==> src/rtl/register_file.sv <==
// register_file
// -----------------------------------------------------------------------------
// General-purpose register file for the ID stage of the pipelined CPU.
// Provides two combinational read ports and one synchronous write port.
// Register $0 is hardwired to zero and has no storage behind it.
//
// Optional feature macro: REGFILE_BYPASS_EN
//   defined   -> a same-cycle write is forwarded to any read port addressing
//                the register being written (write-first / read-second).
//   undefined -> read ports return stored contents only.
//
// Parameters:
//   DATA_WIDTH  width of each register and of the data ports (default 32)
//   ADDR_WIDTH  register index width; 2**ADDR_WIDTH registers (default 5)
//
// Ports:
//   clk          rising-edge clock for all writes
//   reset        asynchronous active-low reset, clears every register
//   RegWrite     write enable, sampled at the rising edge of clk
//   write_addr   destination register index
//   write_data   value to write
//   read_addr_1  read port 1 index
//   read_addr_2  read port 2 index
//   read_data_1  combinational contents of read_addr_1
//   read_data_2  combinational contents of read_addr_2
// -----------------------------------------------------------------------------
module register_file #(
  parameter int DATA_WIDTH = 32,
  parameter int ADDR_WIDTH = 5
) (
  input  logic                  clk,
  input  logic                  reset,
  input  logic                  RegWrite,
  input  logic [ADDR_WIDTH-1:0] write_addr,
  input  logic [DATA_WIDTH-1:0] write_data,
  input  logic [ADDR_WIDTH-1:0] read_addr_1,
  input  logic [ADDR_WIDTH-1:0] read_addr_2,
  output logic [DATA_WIDTH-1:0] read_data_1,
  output logic [DATA_WIDTH-1:0] read_data_2
);

  localparam int NUM_REGS = 2 ** ADDR_WIDTH;

  // Read-side view of every register; entry 0 is a constant zero.
  logic [DATA_WIDTH-1:0] stored [NUM_REGS];

  genvar gi;
  generate
    for (gi = 0; gi < NUM_REGS; gi++) begin : g_reg
      if (gi == 0) begin : g_zero
        assign stored[gi] = '0;
      end else begin : g_store
        logic [DATA_WIDTH-1:0] value_reg;

        // Address 0 never matches here, so writes to $0 fall away naturally.
        always_ff @(posedge clk or negedge reset) begin
          if (!reset) begin
            value_reg <= '0;
          end else if (RegWrite && (write_addr == ADDR_WIDTH'(gi))) begin
            value_reg <= write_data;
          end
        end

        assign stored[gi] = value_reg;
      end
    end
  endgenerate

`ifdef REGFILE_BYPASS_EN
  // Forward only while out of reset so outputs stay zero during reset, and
  // never for $0 so that register always reads zero.
  logic bypass_1;
  logic bypass_2;

  always_comb begin
    bypass_1 = reset && RegWrite && (write_addr == read_addr_1) && (read_addr_1 != '0);
    bypass_2 = reset && RegWrite && (write_addr == read_addr_2) && (read_addr_2 != '0);
  end

  always_comb begin
    read_data_1 = bypass_1 ? write_data : stored[read_addr_1];
    read_data_2 = bypass_2 ? write_data : stored[read_addr_2];
  end
`else
  always_comb begin
    read_data_1 = stored[read_addr_1];
    read_data_2 = stored[read_addr_2];
  end
`endif

endmodule

==> config.mk <==
export PLATFORM = asap7
export DESIGN_NAME = register_file
export DESIGN_NICKNAME = d
export VERILOG_FILES = /design/src/rtl/register_file.sv
export SDC_FILE = /design/constraint.sdc
export NUM_CORES = 2
export LEC_CHECK = 0
export BUFFER_PORTS_ARGS = -buffer_cell BUFx2_ASAP7_75t_R
export CAP_MARGIN = 20
export CORE_MARGIN = 1
export CORE_UTILIZATION = 46
export CORNER = TC
export CTS_BUF_LIST = BUFx8_ASAP7_75t_R
export DETAILED_ROUTE_END_ITERATION = 10
export PLACE_DENSITY_LB_ADDON = 0.1
export SLEW_MARGIN = 20
export SYNTH_ARGS = -nofsm -noshare
export SYNTH_HDL_FRONTEND = slang
export SYNTH_SLANG_ARGS = --single-unit
==> constraint.sdc <==
# times in ps, capacitances in fF
create_clock -name clk -period 460 [get_ports clk]
set_input_delay 92 -clock clk [delete_from_list [all_inputs] [get_ports clk]]
set_output_delay 92 -clock clk [all_outputs]
set_load 2 [all_outputs]
==> impl_results.md <==
* Status: finished, violations left
* Failing checks: setup timing
* Placed instance area at 980 um2
* Startpoint Class: input port
* Setup CP Type: input port to primary output
* Hold WC Path Type: input port to async pin
* DR iter-0 viols at 2108
* Crit. End Element: primary output
* Clk_skew at 0 ps
* H-Tree Depth at 4
* Synthesis-to-layout area growth at 12.1%
* Die Y at 46.8 um
* Count of different cell masters after synthesis at 27
* Critical Path RT at 368 ps
* Final Cycle Share at 103%
* Leakage at 697 nW
* Number of buffers created by CTS at 130
* DR WL M4 at 4.32 mm
* Slew headroom at 38.9%
* Period minus WS final at 472 ps
* Synthesized area per cell at 0.135 um2
* Logic pwr share at 32.1%
* Clk sinks at 992
* Max Clock Freq at 2.12 GHz
* Max rail drop VDD at 2.61 mV
* Clock share of power at 24.8%
* Place WS at -9.09 ps
* Slew @ Worst Pin at 195 ps
* Drt drc at 0
* Final RePlAce weighted congestion at 0.606
* Tot Pwr at 8.77 mW
* Final WS setup at -12.0 ps
* Routed WL at 29.7 mm
* Share of cells above drive strength 1 at 25.9%
* Grt total ovfl at 0
* IO Pins at 114
* First-pass GRT wire length at 40.7 mm
* M3 WL at 13.8 mm
* Top Layer Used: M7
* FF-to-FF Start: g_reg[11].g_store.value_reg[29]
* Die width at 46.8 um
* Net Switching at 2.91 mW
* Synth Warn # at 1
* TritonCTS clock tree: built
* Crit path DAT at 380 ps
* Port-buffer cells at 113
* Reg2reg path depth at 4
* Die area at 2190 um2
* Dpl hpwl at 18.5 mm
* Routed Antenna Nets at 0
* Worst-Skew Late Latency at 112 ps
* # setup viols final at 20
* Vias/cell at 8.79
* Cell-internal power at 5.86 mW
* Core area at 1990 um2
* Gr usage total at 15.4%
* Register share of total power at 43.0%
* Endpoints failing hold at 0
* Synthesized cell area at 925 um2
* Vias in the first global route at 60200
* CTS max path bufs at 3
* Async set-reset flop share out of synthesis at 100%
* Worst R2R End: g_reg[11].g_store.value_reg[29]
* Post-Synthesis Cells at 6859
* DR pass1 iterations at 7
* Pwr dens at 8450 nW/um2
* TNS Setup at -91.4 ps
* CTS Root Cell: BUFx8
* Crit path max fanout at 57
* Worst Setup SP: read_addr_1[0]
* Final Instance Area at 1040 um2
* Vias after detailed routing at 73900
* Register-to-register setup slack at 305 ps
* Inserted Diodes at 0
* Largest net degree at the start of global routing at 89
* Clock slew at reported path FFs at 15 ps
* Post-synthesis sequential area ratio at 40.7%
* Fin nets at 7950
* Max reg flops at 992
* Avg WL per Cell at 3.53 um
* Initial Utilization at 46.4%
* Seq cells post-synth at 992
* Slew Limit Fails at 0
* Std-Cell Rows at 165
* M2 WL at 10.8 mm
* Switch share at 33.2%
* Main synth FF type: DFFASRHQNx1
* Unrepaired setup endpoints after global routing: true
* Number of max-cap violations at 0
layout make-up:
class | instances | area, um2
Fill cell | 10500 | 957
Multi-Input combinational cell | 4663 | 470
Sequential cell | 992 | 376
Timing Repair Buffer | 638 | 83.6
Tie cell | 992 | 43.4
Clock buffer | 157 | 27.5
Inverter | 483 | 21.4
Tap cell | 413 | 12.0
Clock inverter | 65 | 3.59
layer usage:
layer  GRT usage, %  vias up
M7           0.0751        -
M6           0.0897        4
M5             2.92       16
M4             4.89      540
M3             29.8     6107
M2             38.3    42600
M1                -    24600
worst max path at each step:
stage	to	cells after the start
global route	read_data_1[6]	10
detailed placement	read_data_2[8]	9
global placement	read_data_2[8]	9
floorplan	read_data_1[10]	8
finish	read_data_1[20]	8
CTS	read_data_2[19]	6
cells in the final DEF (no fill, tap or decap), types with 18 or more instances in the layout:
| cell | count |
|---|---|
| AND2x2 | 110 |
| AND3x1 | 108 |
| AO21x1 | 1140 |
| AO221x1 | 20 |
| AO31x2 | 64 |
| AOI211x1 | 64 |
| AOI221x1 | 54 |
| BUFx10 | 21 |
| BUFx12f | 59 |
| BUFx2 | 68 |
| BUFx3 | 266 |
| BUFx4f | 18 |
| BUFx6f | 176 |
| BUFx8 | 165 |
| DFFASRHQNx1 | 992 |
| INVx1 | 506 |
| INVx2 | 24 |
| NAND2x1 | 814 |
| NOR2x1 | 992 |
| OA211x2 | 794 |
| OA21x2 | 198 |
| OA221x2 | 54 |
| OAI21x1 | 108 |
| OR4x1 | 128 |
| TIEHIx1 | 992 |
logic make-up (layout without fill, tap and decap cells):
group | after synthesis | after routing | share of synthesized area [%]
AOI/OAI and AO/OA | 2496 | 2496 | 30.0
and+or+nand+nor | 2167 | 2167 | 20.7
buffers and inverters | 1203 | 1343 | 8.60
DFF | 992 | 992 | 40.7
other | 1 | 992 | 0.00473
power by group through the flow:
stage	clock network, mW	registers [mW]	logic (mW)
2_1_floorplan	0	3.74	2.27
3_5_place_dp	0	3.81	2.63
3_3_place_gp	0	3.82	2.61
4_1_cts	2.18	3.77	2.72
5_1_grt	2.28	3.81	2.94
6_report	2.18	3.77	2.82
through the flow:
| stage | std cells | hold WS [ps] | util [%] |
|---|---|---|---|
| after floorplan | 7850 | 70.3 | - |
| after global placement | 8041 | 72.4 | 49.1 |
| after detailed placement | 8041 | 72.9 | 49.1 |
| after CTS | 8315 | 11.1 | 51.1 |
| after global routing | 8403 | 10.8 | 52.0 |
| final | 8403 | 23.1 | 52.0 |
worst max-delay path, stage by stage:
cell and delay, ps:
BUFx12f 15, BUFx12f 27, BUFx24 32, OA211x2 55, OA21x2 29, OR4x1 42, AO31x2 25, BUFx6f 19
synth_stat cells, types with 2 or more instances:
| library cell | n | area [um2] |
|---|---|---|
| DFFASRHQNx1 | 992 | 376 |
| OA221x2 | 54 | 12.6 |
| AND2x2 | 114 | 9.97 |
| OA21x2 | 198 | 20.2 |
| OAI21x1 | 108 | 12.6 |
| INVx1 | 478 | 20.9 |
| BUFx2 | 562 | 41.0 |
| BUFx6f | 21 | 3.06 |
| AO21x1 | 1140 | 99.7 |
| AO31x2 | 64 | 14.9 |
| OR2x2 | 2 | 0.175 |
| NAND2x1 | 816 | 71.4 |
| AOI221x1 | 54 | 11.0 |
| AND3x1 | 108 | 9.45 |
| BUFx4f | 13 | 1.52 |
| AND4x1 | 6 | 0.612 |
| AOI211x1 | 64 | 11.2 |
| AO221x1 | 20 | 2.92 |
| BUFx3 | 112 | 9.80 |
| BUFx12f | 11 | 2.89 |
| OR4x1 | 128 | 13.1 |
| NOR2x1 | 992 | 86.8 |
| INVx2 | 5 | 0.292 |
| OA211x2 | 794 | 92.6 |
what timing repair did:
action,4_1_cts,5_1_grt
cloned,1,28
resized for setup,92,123
hold buffers,3,0
setup buffers,48,59
setup endpoints to repair,51,64
hold endpoints to repair,45,0
pin swaps,56,69
Note: power is estimated with default switching activity, not from simulation.
